$ cat src/rtl/escalonador_quantum.sv
// Round-robin preemptive scheduler for NUM_PROG program slots.
// Owns the saved-PC table, counts retired instructions against a programmable
// quantum and sequences SAVE -> SELECT -> LOAD context switches, stalling the
// processor (switching=1) while a switch is in flight.
module escalonador_quantum #(
   parameter int NUM_PROG        = 4,
   parameter int PC_WIDTH        = 32,
   parameter int QUANTUM_WIDTH   = 16,
   parameter int DEFAULT_QUANTUM = 100,
   localparam int ID_WIDTH       = $clog2(NUM_PROG)
) (
   input  logic                     clock,
   input  logic                     reset,
   input  logic                     reg_valid,
   input  logic [ID_WIDTH-1:0]      reg_id,
   input  logic [PC_WIDTH-1:0]      reg_pc,
   input  logic                     start,
   input  logic                     instr_retired,
   input  logic                     stop,
   input  logic                     def_quantum,
   input  logic [QUANTUM_WIDTH-1:0] quantum_in,
   input  logic                     next_program,
   input  logic                     end_program,
   input  logic [PC_WIDTH-1:0]      pc_current,
   output logic                     load_pc,
   output logic [PC_WIDTH-1:0]      pc_out,
   output logic [ID_WIDTH-1:0]      current_id,
   output logic                     switching,
   output logic [NUM_PROG-1:0]      ready_mask,
   output logic                     all_done
);

   typedef enum logic [2:0] {
      ST_IDLE, ST_RUN, ST_SAVE, ST_SELECT, ST_LOAD, ST_DONE
   } state_t;

   localparam logic [QUANTUM_WIDTH-1:0] Q_ONE = QUANTUM_WIDTH'(1);

   state_t                     state_q, state_d;
   logic [ID_WIDTH-1:0]        current_id_q, current_id_d;
   logic [NUM_PROG-1:0]        ready_q, ready_d;
   logic [PC_WIDTH-1:0]        pc_out_q, pc_out_d;
   logic [QUANTUM_WIDTH-1:0]   quantum_q, quantum_d;
   logic [QUANTUM_WIDTH-1:0]   counter_q, counter_d;
   logic [PC_WIDTH-1:0]        tbl_q [NUM_PROG];
   logic [PC_WIDTH-1:0]        tbl_d [NUM_PROG];

   logic                       sel_found;
   logic [ID_WIDTH-1:0]        sel_id;
   logic                       retire_ok;
   logic                       expiry;

   // Round-robin search: lowest offset from current_id+1 wins, current_id last.
   always_comb begin
      int idx;
      sel_found = 1'b0;
      sel_id    = current_id_q;
      for (int k = NUM_PROG; k >= 1; k--) begin
         idx = (int'(current_id_q) + k) % NUM_PROG;
         if (ready_q[ID_WIDTH'(idx)]) begin
            sel_found = 1'b1;
            sel_id    = ID_WIDTH'(idx);
         end
      end
   end

   // Next-state, counter, quantum and table update logic.
   always_comb begin
      state_d      = state_q;
      current_id_d = current_id_q;
      ready_d      = ready_q;
      pc_out_d     = pc_out_q;
      quantum_d    = quantum_q;
      counter_d    = counter_q;
      tbl_d        = tbl_q;
      retire_ok    = instr_retired & ~stop;
      expiry       = retire_ok & (counter_q >= (quantum_q - Q_ONE));

      // A zero quantum would never let a program run; such writes are dropped.
      if (def_quantum && (quantum_in != '0)) begin
         quantum_d = quantum_in;
      end

      case (state_q)
         ST_IDLE, ST_DONE: begin
            if (reg_valid && (int'(reg_id) < NUM_PROG)) begin
               tbl_d[reg_id]   = reg_pc;
               ready_d[reg_id] = 1'b1;
            end
            if (start && (ready_q != '0)) begin
               state_d = ST_SELECT;
            end
         end
         ST_RUN: begin
            if (retire_ok && (counter_q != '1)) begin
               counter_d = counter_q + Q_ONE;
            end
            // A finished program has nothing worth saving, so it skips SAVE.
            if (end_program) begin
               ready_d[current_id_q] = 1'b0;
               state_d               = ST_SELECT;
            end else if (next_program || expiry) begin
               state_d = ST_SAVE;
            end
         end
         ST_SAVE: begin
            tbl_d[current_id_q] = pc_current;
            state_d             = ST_SELECT;
         end
         ST_SELECT: begin
            if (sel_found) begin
               current_id_d = sel_id;
               pc_out_d     = tbl_q[sel_id];
               state_d      = ST_LOAD;
            end else begin
               state_d = ST_DONE;
            end
         end
         ST_LOAD: begin
            counter_d = '0;
            state_d   = ST_RUN;
         end
         default: state_d = ST_IDLE;
      endcase
   end

   // State registers; reset aborts any switch in progress immediately.
   always_ff @(posedge clock or negedge reset) begin
      if (!reset) begin
         state_q      <= ST_IDLE;
         current_id_q <= '0;
         ready_q      <= '0;
         pc_out_q     <= '0;
         quantum_q    <= QUANTUM_WIDTH'(DEFAULT_QUANTUM);
         counter_q    <= '0;
         for (int i = 0; i < NUM_PROG; i++) begin
            tbl_q[i] <= '0;
         end
      end else begin
         state_q      <= state_d;
         current_id_q <= current_id_d;
         ready_q      <= ready_d;
         pc_out_q     <= pc_out_d;
         quantum_q    <= quantum_d;
         counter_q    <= counter_d;
         tbl_q        <= tbl_d;
      end
   end

   assign load_pc    = (state_q == ST_LOAD);
   assign switching  = (state_q == ST_SAVE) || (state_q == ST_SELECT) || (state_q == ST_LOAD);
   assign all_done   = (state_q == ST_DONE);
   assign pc_out     = pc_out_q;
   assign current_id = current_id_q;
   assign ready_mask = ready_q;

endmodule
$ cat config.mk
export PLATFORM = ihp-sg13g2
export DESIGN_NAME = escalonador_quantum
export DESIGN_NICKNAME = d
export VERILOG_FILES = /design/src/rtl/escalonador_quantum.sv
export SDC_FILE = /design/constraint.sdc
export NUM_CORES = 1
export LEC_CHECK = 0
export ABC_CLOCK_PERIOD_IN_PS = 2700
export BUFFER_PORTS_ARGS = -buffer_cell sg13g2_buf_2
export CORE_MARGIN = 22
export CORE_UTILIZATION = 45
export CTS_BUF_LIST = sg13g2_buf_16
export DETAILED_ROUTE_END_ITERATION = 16
export PLACE_DENSITY = 0.67
export RECOVER_POWER = 25
export SETUP_SLACK_MARGIN = 0.1
export SLEW_MARGIN = 20
export SYNTH_ARGS = -nofsm -noshare
export SYNTH_HDL_FRONTEND = slang
export SYNTH_SLANG_ARGS = --single-unit
$ cat constraint.sdc
create_clock -name clock -period 2.7 [get_ports clock]
set_clock_uncertainty 0.05 [all_clocks]
set_input_delay 0.135 -clock clock [delete_from_list [all_inputs] [get_ports clock]]
set_output_delay 0.135 -clock clock [all_outputs]
set_load 0.01 [all_outputs]
### Word-level counts from Yosys, hierarchy flattened

Cells that the tools add are included.

| word-level totals | value |
|---|---|
| register bits | 201 |
| bits in latches | 0 |
| bits in writable memories | 0 |
| ROM bits | 0 |
| output and inout port bits | 41 |
| word-level logic and storage cells | 117 |
| memories kept | 0 |

| operators by class | value |
|---|---|
| $add $sub $neg | 6 |
| $mul | 0 |
| divide/modulo/power cells | 0 |
| magnitude comparators | 14 |
| equal/unequal tests | 11 |
| shifts and indexed selects | 0 |
| mux-type cells | 45 |
| bitwise logic cells | 9 |
| reductions and logical operators | 22 |

Operator list:

| cell | count |
|---|---|
| bitwise mux 128 bit | 2 |
| case mux 128 bit (2 select lines) | 1 |
| demux 32 bit (select 2 bit) | 2 |
| two-way mux 128 bit | 1 |
| two-way mux 32 bit | 4 |
| binary-select mux 32 bit (select 2 bit) | 1 |
| case mux 16 bit (2 select lines) | 1 |
| adder 16 x 1 -> 16 bit, second input constant | 1 |
| >= comparator 16 bit | 1 |
| less-than comparator 2 x 4 -> 1 bit, second input constant | 4 |
| two-way mux 16 bit | 1 |
| inequality test 16 bit, second input constant | 1 |
| nonzero test 16 bit | 1 |
| subtractor 16 x 1 -> 16 bit, second input constant | 1 |
| two-way mux 1 bit | 15 |
| case mux 3 bit (5 select lines) | 1 |
| >= comparator 3 bit, second input constant | 3 |
| two-way mux 3 bit | 3 |
| inverter 2 -> 3 bit | 3 |
| binary-select mux 1 bit (select 2 bit) | 4 |
| two-way mux 2 bit | 4 |
| two-way mux 4 bit | 2 |
| inequality test 2 bit, second input constant | 4 |
| case mux 4 bit (2 select lines) | 1 |
| other kinds (23) | 45 |

### Depth between registers and ports, before layout

Gate-level depths: netlist of the first run.

| logic depth | value |
|---|---|
| depth in word-level cells | 12 |
| mapped depth | 12 |
| gate-level depth less buffers | 9 |

### Worst setup path before layout of the first run

No wires, ideal clock.

| path | value |
|---|---|
| path type | register to register |
| from | register quantum_q[6] |
| to | register state_q[0] |
| arrival | 1494 ps |
| required time | 2511 ps |
| path slack | 1016 ps |
| cell stages (with the launch flop) | 13 |
| cell sequence | dfrbpq_1 -> buf_8 -> nor2b_2 -> and4_1 -> buf_8 -> buf_16 -> a21oi_2 -> nor4_2 -> nand2_2 -> or4_1 -> o21ai_1 -> and3_1 -> a221oi_1 |

| on the way | value |
|---|---|
| word-level cells in the longest chain between the ends | 6 |

Ends and longest elaborated chain:

| what | RTL line | RTL |
|---|---|---|
| start, declared | 43 | `logic [QUANTUM_WIDTH-1:0] quantum_q, quantum_d;` |
| start signal, assigned | 134 | `quantum_q <= QUANTUM_WIDTH'(DEFAULT_QUANTUM);` |
| start signal, assigned | 144 | `quantum_q <= quantum_d;` |
| subtractor 16 x 1 -> 16 bit | 77 | `expiry = retire_ok & (counter_q >= (quantum_q - Q_ONE));` |
| >= comparator 16 bit | 77 |  |
| bitwise AND 1 bit | 77 |  |
| logical OR 1 bit | 102 | `end else if (next_program \|\| expiry) begin` |
| inequality test 3 bit (no line) | n/a |  |
| AND reduction 2 bit (no line) | n/a |  |
| end signal, assigned | 140 | `state_q <= state_d;` |
| end, declared | 39 | `state_t state_q, state_d;` |

No other way between the ends.
A chain may end at the register's enable or synchronous reset.

### Worst setup path after layout of the first run

| path | value |
|---|---|
| from | register quantum_q[2] |
| to | register state_q[1] |

Same word-level chain as after synthesis.

==> results of run 1 <==
==> sequential cells by signal, summed over array words and instances, names as in the netlist <==
signal      flops
ready_mask      4
counter_q      16
state_q         3
quantum_q      16
current_id      2
tbl_q         128
pc_out         32
==> cells by family after synthesis <==
group                     share of synthesized area
AOI/OAI and AO/OA                            0.1735
and+or+nand+nor                              0.1421
DFF                                          0.4918
buffers and inverters                       0.07404
muxes                                        0.1062
xor gates and xnor gates                    0.01233
==> layout by cell type (no fill, tap or decap), types with 14 or more instances in the layout <==
cell type,netlist,routed
dfrbpq_1,201,201
buf_1,116,165
o21ai_1,160,160
nand2_1,150,150
a22oi_1,135,135
buf_2,10,114
mux2_1,50,50
nor2_1,41,41
and2_1,41,41
buf_16,2,34
a21oi_1,32,32
mux4_1,32,32
inv_1,23,24
nor4_1,14,14
==> per-stage QoR <==
step / setup WS [ns] / util / cell area [um2] / instances
global placement: 0.7119 / 0.4785 / 20960 / 1283
detailed placement: 0.6332 / 0.4785 / 20960 / 1283
floorplan: 1.016 / - / 20030 / 1146
global route: 0.4830 / 0.5159 / 22600 / 1326
finish: 0.6135 / 0.5159 / 22600 / 1326
CTS: 0.6214 / 0.5160 / 22610 / 1324
==> Yosys cell counts, types with 10 or more instances <==
library cell,count
nor2_1,41
a221oi_1,12
buf_8,12
nand2b_1,13
and2_1,41
a22oi_1,135
nor4_1,14
dfrbpq_1,201
nand2_1,150
nor3_1,13
a21oi_1,32
buf_2,10
inv_1,23
mux2_1,50
nor2b_1,13
mux4_1,32
o21ai_1,160
buf_1,116
==> worst max path at each step <==
stage	start	to	slack, ns	cells past startpoint
2_1_floorplan	quantum_q[6]	state_q[0]	1.02	12
3_3_place_gp	quantum_q[2]	state_q[1]	0.71	10
3_5_place_dp	quantum_q[2]	state_q[1]	0.63	10
4_1_cts	quantum_q[2]	state_q[1]	0.62	10
5_1_grt	quantum_q[2]	state_q[1]	0.48	10
6_report	quantum_q[2]	state_q[1]	0.61	10
==> per-layer routing <==
layer   wire (um)  up-vias  GRT usage
Metal1          -     4649          -
Metal2      21830     4490     0.2084
Metal3      21200      211     0.1497
Metal4       1256        4   0.001749
Metal5         16        -          0
==> power by group through the flow <==
stage          Clock (mW)  Sequential (mW)  Combinational [mW]
2_1_floorplan           0             5.71                2.89
3_3_place_gp            0             5.78                3.87
3_5_place_dp            0             5.81                3.90
4_1_cts              2.74             5.78                3.92
5_1_grt              2.86             5.85                4.22
6_report             2.74             5.77                3.91
==> final cells by class <==
class,instances,area [um2]
fillers,2412,21210
flip-flops and latches,201,9847
multi-input cells,778,8696
repair buffers,288,2377
clock buffers,34,1542
inverters,24,132.5
clock inverters,1,5.443
==> repair_timing <==
| action | CTS | global route |
|---|---|---|
| gates resized for setup | 0 | 0 |
| hold buffers | 6 | 2 |
| endpoints found under the setup margin | 0 | 0 |
| hold endpoints to repair | 6 | 2 |
==> worst max-delay path: cells and delay by family (launching register included) <==
family	cells	cell delay, ns
DFF	1	0.22
and+or+nand+nor	4	0.72
muxes	1	0.20
AOI/OAI and AO/OA	4	0.57
buffers and inverters	1	0.19
==> impl_metrics.py, run 1 <==
metrics = {
    "detailed_routing": {
        "drc": 0,
        "drt_iter0_markers": 562,
        "vias_per_cell": 7.054,
        "avgRoutedWirePerCell_um": 33.41,
        "dr_total_vias": 9354,
        "route.antenna.remaining_nets": 0,
        "drt-total-wl_um": 44300,
        "first_pass_iters": 4,
    },
    "synthesis": {
        "netlist_instances": 1146,
        "synth_fp_nets": 1237,
        "synth_seq_cells": 201,
        "yosys_warnings": 1,
        "yosysUniqueCellTypes": 39,
        "syn_area_mm2": 0.02003,
        "ys_seq_area_frac": 0.4918,
        "synth_ff_type": "dfrbpq_1",
        "synth.area.top_cells": "dfrbpq_1, a22oi_1, o21ai_1, mux4_1, nand2_1",
        "syn_area_per_cell_um2": 17.47,
        "post-synth-top-area-fraction": 0.4918,
        "yosysTopAreaCell": "dfrbpq_1",
    },
    "placed_design": {
        "port_buffers": 131,
        "post-dp-hpwl_um": 34310,
        "place_congestion": 0.5475,
    },
    "power_and_ir_drop": {
        "switchingPower_mw": 3.243,
        "p_int_mw": 9.175,
        "peakVddDrop_v": 0.006767,
        "p_comb_frac": 0.315,
        "switching_share": 0.2611,
        "finalPower_mw": 12.42,
        "powerDensity_mw_per_mm2": 549.6,
        "pwr-share-clk": 0.220,
        "leakage_nw": 1470,
        "pwr-share-seq": 0.465,
    },
    "floorplan": {
        "die_h_um": 255.0,
        "io_pins": 132,
        "die-area_mm2": 0.06500,
        "die_x_um": 255.0,
        "well_tap_count": 0,
        "fp.coreArea_mm2": 0.04381,
        "fp-row-count": 55,
        "start_util": 0.4571,
    },
    "critical_path": {
        "critical_path_class": "flop to flop",
        "cp.required_ns": 2.77,
        "ff2ff_path_depth": 10,
        "cp_common_cell": "a221oi_1",
        "r2r_start": "quantum_q[2]",
        "cp_max_fo": 8,
        "worstPathArrival_ns": 2.16,
        "cpPeakStageDelay_ns": 0.26,
        "cp_slowest_cell": "and4_1",
        "worst_setup_path_start_kind": "flop",
        "regToRegEndpoint": "state_q[1]",
        "cp_cell_sequence": "nor2b_2, and4_1, buf_1, and2_1, mux2_1, a221oi_1, nor2_1, a221oi_1, a22oi_1, o21ai_1",
        "reg2reg_slack_ns": 0.61,
        "cp-end-kind": "flop",
    },
    "clocking": {
        "cts-buffers-inserted": 31,
        "cts_tree": "done",
        "htreeDepth": 2,
        "clk_latency_ns": 0.25,
        "post-cts-setup-buffers": 0,
        "cts.sinks": 201,
        "cts-root-buf": "buf_16",
        "cts.path.max_buffers": 3,
        "clk_pin_slew_ns": 0.03,
    },
    "status": {
        "status": "finished clean",
    },
    "final_layout": {
        "insertedDiodeCount": 0,
        "drive_gt1_frac": 0.1222,
        "nets": 1415,
        "area_delta_synth_final_pct": 12.86,
    },
    "grt": {
        "overflow": 0,
        "grt_pass1_vias": 9563,
        "grt_first_pass_wirelength_um": 67550,
        "grt_max_degree": 9,
        "antenna_found_initial": 0,
        "track_usage": 0.08849,
    },
    "timing": {
        "layout_min_cycle_time_ns": 2.086,
        "rsz0062_at_grt": "false",
        "final.period_utilization": 0.7728,
        "finalSetupTns_ns": 0,
        "slew_headroom": 0.7986,
        "setup_viol": 0,
        "drv_slew": 0,
        "whs_ns": 0.03811,
        "fanout_violations": 0,
        "worst_pin_slew_ns": 0.5050,
        "hold_viol": 0,
        "timing.fmax_mhz": 479.3,
    },
    "hold_path": {
        "min_to": "quantum_q[13]",
        "hold_class": "input pin to flop",
        "hold_depth": 2,
        "worstHoldStart": "quantum_in[13]",
    },
    "run": {
        "cap_violations": 0,
    },
}
(Power assumes the default switching activity.)
==> run 2, diff against run 1 <==
ABC_CLOCK_PERIOD_IN_PS = 1770   (was 2700)
PLACE_DENSITY = 0.7   (was 0.67)
clock period = 1.77 ns   (was 2.7 ns; I/O delays follow)
==> impl_metrics.py, run 2 (same netlist as run 1, synthesis figures left out) <==
metrics = {
    "power_and_ir_drop": {
        "peakVddDrop_v": 0.02093,
        "leakage_nw": 1414,
        "powerDensity_mw_per_mm2": 808.6,
    },
    "run": {
        "cap_violations": 0,
    },
    "critical_path": {
        "r2r_start": "quantum_q[2]",
        "cp_top_family": "simple AND/OR/NAND/NOR gates",
        "cpPeakStageDelay_ns": 0.21,
        "worstPathArrival_ns": 1.76,
        "cp.required_ns": 1.83,
        "ff2ff_path_depth": 10,
        "path_buf_inv": 1,
        "cp_cell_sequence": "nor2b_2, and4_2, buf_8, a21oi_2, nor4_2, nand2_2, or4_1, o21ai_1, and3_1, a221oi_1",
        "worst_setup_path_start_kind": "flop",
        "cp_max_fo": 6,
        "cp_slowest_cell": "and4_2",
        "reg2reg_slack_ns": 0.06,
        "cp-end-kind": "flop",
        "regToRegEndpoint": "state_q[0]",
        "critical_path_class": "flop to flop",
    },
    "floorplan": {
        "die_h_um": 255.0,
        "fp-row-count": 55,
        "fp.coreArea_mm2": 0.04381,
        "well_tap_count": 0,
        "start_util": 0.4571,
        "die-area_mm2": 0.06500,
        "io_pins": 132,
        "die_x_um": 255.0,
    },
    "grt": {
        "grt_first_pass_wirelength_um": 68000,
        "overflow": 0,
        "grt_pass1_vias": 9795,
        "grt_max_degree": 9,
        "track_usage": 0.08874,
        "antenna_found_initial": 0,
    },
    "timing": {
        "fanout_violations": 0,
        "setup_viol": 0,
        "rsz0062_at_grt": "true",
        "setup_ws_ns": 0.06470,
        "layout_min_cycle_time_ns": 1.705,
        "worst_pin_slew_ns": 0.3850,
        "final.period_utilization": 0.9634,
        "hold_viol": 0,
        "timing.fmax_mhz": 586.4,
        "drv_slew": 0,
        "slew_headroom": 0.8465,
    },
    "detailed_routing": {
        "wl_metal4_um": 2278,
        "drt-total-wl_um": 44380,
        "dr_wl_metal3_um": 19920,
        "wl_metal2_um": 22060,
        "first_pass_iters": 5,
        "drc": 0,
        "vias_per_cell": 6.849,
        "dr_total_vias": 9712,
        "route.antenna.remaining_nets": 0,
        "avgRoutedWirePerCell_um": 31.30,
        "drt_iter0_markers": 608,
    },
    "clocking": {
        "clk_pin_slew_ns": 0.03,
        "cts_tree": "done",
        "cts.sinks": 201,
        "cts-root-buf": "buf_16",
        "clk_latency_ns": 0.25,
        "htreeDepth": 2,
        "cts.path.max_buffers": 3,
        "cts-buffers-inserted": 31,
    },
    "final_layout": {
        "mostFrequentLayoutCell": "dfrbpq_1",
        "insertedDiodeCount": 0,
        "finalNonFillerCells": 1418,
        "regMostFlops": "tbl_q",
        "area_delta_synth_final_pct": 18.03,
        "final_cell_mix": "dfrbpq_1, buf_1, o21ai_1, buf_2, nand2_1",
        "largest_register_ffs": 128,
        "nets": 1507,
        "drive_gt1_frac": 0.1601,
    },
    "hold_path": {
        "hold_depth": 3,
        "worstHoldStart": "reg_pc[24]",
        "hold_class": "input pin to flop",
        "min_to": "tbl_q[88]",
    },
    "placed_design": {
        "place_congestion": 0.5370,
        "post-dp-hpwl_um": 34180,
        "port_buffers": 131,
        "place_ws_ns": -0.02119,
        "dp.cells": 1343,
    },
    "status": {
        "status": "finished clean",
    },
}
==> run 2: changes by cell type in the layout (fill, tap and decap cells not counted), sizes merged <==
cell and change:
buf +77, dlygate4sd3 +15
==> run 2: worst register-to-register path, stage by stage, from the launching register on <==
cell      delay [ns]
dfrbpq_2        0.18
nor2b_2         0.12
and4_2          0.21
buf_8           0.10
a21oi_2         0.06
nor4_2          0.19
nand2_2         0.09
or4_1           0.17
o21ai_1         0.19
and3_1          0.16
a221oi_1        0.06
==> run 2: worst max-delay path by stage <==
stage,from,to,slack [ns],depth (start not counted)
2_1_floorplan,quantum_q[10],state_q[0],0.10,12
3_3_place_gp,quantum_q[5],state_q[1],0.02,10
3_5_place_dp,quantum_q[5],state_q[1],-0.02,10
4_1_cts,quantum_q[2],state_q[0],0.06,10
5_1_grt,quantum_q[8],state_q[1],-0.08,10
6_report,quantum_q[2],state_q[0],0.06,10
==> run 2: through the flow <==
stage               total power [mW]    util  TNS (ns)  area [um2]  hold WS [ns]
floorplan                      13.11       -         0       20030        0.1197
global placement               14.80  0.4907         0       21500        0.1887
detailed placement             14.91  0.4907  -0.02970       21500        0.1936
CTS                            19.12  0.5371         0       23530      0.002564
global route                   19.92  0.5395   -0.1515       23640       0.01358
finish                         19.11  0.5395         0       23640       0.03339
==> run 2: where the power goes <==
part | internal, mW | switching (mW)
combinational | 3.17 | 2.98
clock | 2.79 | 1.36
sequential | 8.25 | 0.565
==> run 2: repair_timing <==
action | 4_1_cts | 5_1_grt
gates resized for setup | 8 | 16
pin swaps | 14 | 24
hold endpoints to repair | 23 | 0
hold buffers | 23 | 0
setup endpoints to repair | 2 | 78
setup buffers | 10 | 7
==> run 2: area by class of cell <==
cell class	instances	area, um2
Timing Repair Buffer	380	3368
Multi-Input combinational cell	778	8736
Inverter	24	132.5
Fill cell	2363	20170
Clock inverter	1	5.443
Sequential cell	201	9852
Clock buffer	34	1542
==> run 2: routing by layer <==
| layer | share of wire | vias up | global-route usage |
|---|---|---|---|
| Metal2 | 0.50 | 4534 | 0.2134 |
| Metal4 | 0.051 | 8 | 0.006122 |
| Metal3 | 0.45 | 333 | 0.1426 |
| Metal5 | 0.0028 | - | 0.0006923 |
| Metal1 | - | 4837 | - |
==> run 3, diff against run 2 <==
ABC_CLOCK_PERIOD_IN_PS = 1400   (was 1770)
clock period = 1.4 ns   (was 1.77 ns; I/O delays follow)
==> impl_metrics.py, run 3 (same netlist as run 1, synthesis figures left out) <==
metrics = {
    "power_and_ir_drop": {
        "pwr-share-clk": 0.195,
        "peakVddDrop_v": 0.01503,
        "powerDensity_mw_per_mm2": 987.4,
        "switchingPower_mw": 6.924,
        "leakage_nw": 1287,
        "p_comb_frac": 0.390,
        "switching_share": 0.2561,
        "pwr-share-seq": 0.414,
        "p_int_mw": 20.11,
    },
    "final_layout": {
        "largest_register_ffs": 128,
        "mostFrequentLayoutCell": "dfrbpq_1",
        "insertedDiodeCount": 0,
        "final_cell_mix": "dfrbpq_1, buf_2, buf_1, o21ai_1, a22oi_1",
        "nets": 1643,
        "finalNonFillerCells": 1554,
        "area_delta_synth_final_pct": 36.72,
        "regMostFlops": "tbl_q",
        "drive_gt1_frac": 0.2793,
    },
    "detailed_routing": {
        "vias_per_cell": 6.710,
        "avgRoutedWirePerCell_um": 31.21,
        "route.antenna.remaining_nets": 0,
        "drt-total-wl_um": 48510,
        "first_pass_iters": 4,
        "dr_total_vias": 10430,
        "drc": 0,
        "drt_iter0_markers": 695,
    },
    "hold_path": {
        "hold_depth": 3,
        "hold_class": "input pin to flop",
    },
    "clocking": {
        "clk_latency_ns": 0.25,
        "htreeDepth": 2,
        "cts.path.max_buffers": 3,
        "cts.sinks": 201,
        "cts_tree": "done",
        "cts-root-buf": "buf_16",
        "cts-buffers-inserted": 31,
        "clk_pin_slew_ns": 0.03,
    },
    "grt": {
        "antenna_found_initial": 0,
        "grt_first_pass_wirelength_um": 72700,
        "track_usage": 0.09438,
        "overflow": 0,
        "grt_max_degree": 9,
        "grt_pass1_vias": 10360,
    },
    "critical_path": {
        "path_buf_inv": 3,
        "cp.required_ns": 1.47,
        "cp_common_cell": "a221oi_1",
        "cp-end-kind": "flop",
        "critical_path_class": "flop to flop",
        "worst_setup_path_start_kind": "flop",
        "cp_slowest_cell": "a221oi_1",
        "cp_top_family": "compound AO/OA/AOI/OAI gates",
        "cp_max_fo": 6,
        "ff2ff_path_depth": 12,
        "cpPeakStageDelay_ns": 0.21,
        "cp_num_cells": 12,
        "cp_cell_sequence": "nor2b_2, buf_2, nand4_1, buf_2, buf_1, o21ai_1, a221oi_1, a221oi_1, nor2_1, a221oi_1, a22oi_1, o21ai_1",
        "worstPathArrival_ns": 1.86,
    },
    "timing": {
        "timing.fmax_mhz": 558.7,
        "fanout_violations": 0,
        "final.period_utilization": 1.278,
        "setup_viol": 10,
        "layout_min_cycle_time_ns": 1.790,
        "hold_viol": 0,
        "drv_slew": 0,
        "whs_ns": 0.04879,
        "rsz0062_at_grt": "true",
        "worst_pin_slew_ns": 0.2947,
        "slew_headroom": 0.8825,
        "setup_ws_ns": -0.3897,
    },
    "placed_design": {
        "post-dp-hpwl_um": 35840,
        "place_congestion": 0.5432,
        "place_ws_ns": -0.3405,
        "dp.cells": 1424,
        "port_buffers": 131,
    },
    "floorplan": {
        "fp.coreArea_mm2": 0.04381,
        "fp-row-count": 55,
        "well_tap_count": 0,
        "io_pins": 132,
        "die-area_mm2": 0.06500,
        "die_x_um": 255.0,
        "die_h_um": 255.0,
        "start_util": 0.4571,
    },
    "status": {
        "status": "finished with violations",
        "violations": "negative setup slack",
    },
    "run": {
        "cap_violations": 0,
    },
}
run 3: changes by cell type in the layout (fill, tap and decap cells not counted), moves of 16 or more:
cell	delta
nand2_1	-65
buf_8	+40
nand2_2	+65
dlygate4sd3_1	+24
buf_2	+24
buf_4	+16
buf_16	+37
run 3: layout make-up:
cell class / count / area (um2)
Inverter: 24 / 132.5
Fill cell: 2058 / 16430
Multi-Input combinational cell: 778 / 9041
Clock buffer: 34 / 1542
Sequential cell: 201 / 9863
Timing Repair Buffer: 516 / 6795
Clock inverter: 1 / 5.443
run 3: routing by layer:
layer | global-route usage | up-vias | routed length, um
Metal5 | 0 | - | 25
Metal4 | 0.002153 | 4 | 2180
Metal3 | 0.1498 | 378 | 20930
Metal2 | 0.2347 | 4917 | 25370
Metal1 | - | 5129 | -
run 3: path summary, 6_finish.rpt:
path / start / endpoint / slack, ns
min in group asynchronous: reset / tbl_q[65] / 0.32
min reg2reg: tbl_q[113] / tbl_q[113] / 0.23
max reg2reg: quantum_q[6] / state_q[1] / -0.39
max in group asynchronous: reset / tbl_q[25] / 0.43
max: quantum_q[6] / state_q[1] / -0.39
min: reg_pc[12] / tbl_q[76] / 0.05
run 3: repair_timing:
| item | in CTS | in global routing |
|---|---|---|
| setup endpoints to repair | 172 | 193 |
| gates resized for setup | 75 | 156 |
| hold endpoints to repair | 88 | 0 |
| hold buffers | 47 | 0 |
| setup buffers | 25 | 23 |
| pin swaps | 26 | 147 |
run 3: worst reg2reg max path: cells and delay by family, from the launching register on:
| family | cells | stage delay [ns] |
|---|---|---|
| and+or+nand+nor | 3 | 0.31 |
| buffers and inverters | 3 | 0.30 |
| AOI/OAI and AO/OA | 6 | 0.81 |
| DFF | 1 | 0.18 |
run 3: stage by stage:
step | total power, mW | util | TNS (ns) | area, um2
2_1_floorplan | 16.90 | - | -0.4746 | 20230
3_3_place_gp | 19.81 | 0.5232 | -2.645 | 22920
3_5_place_dp | 20.00 | 0.5232 | -3.920 | 22920
4_1_cts | 25.90 | 0.5901 | -1.020 | 25850
5_1_grt | 28.03 | 0.6250 | -6.440 | 27380
6_report | 27.03 | 0.6250 | -0.8106 | 27380
run 3: power by group through the flow:
stage	Clock, mW	Sequential [mW]	Combinational, mW
5_1_grt	5.50	11.3	11.2
3_5_place_dp	0	11.2	8.82
3_3_place_gp	0	11.1	8.67
6_report	5.28	11.2	10.6
2_1_floorplan	0	11.0	5.88
4_1_cts	5.29	11.1	9.47
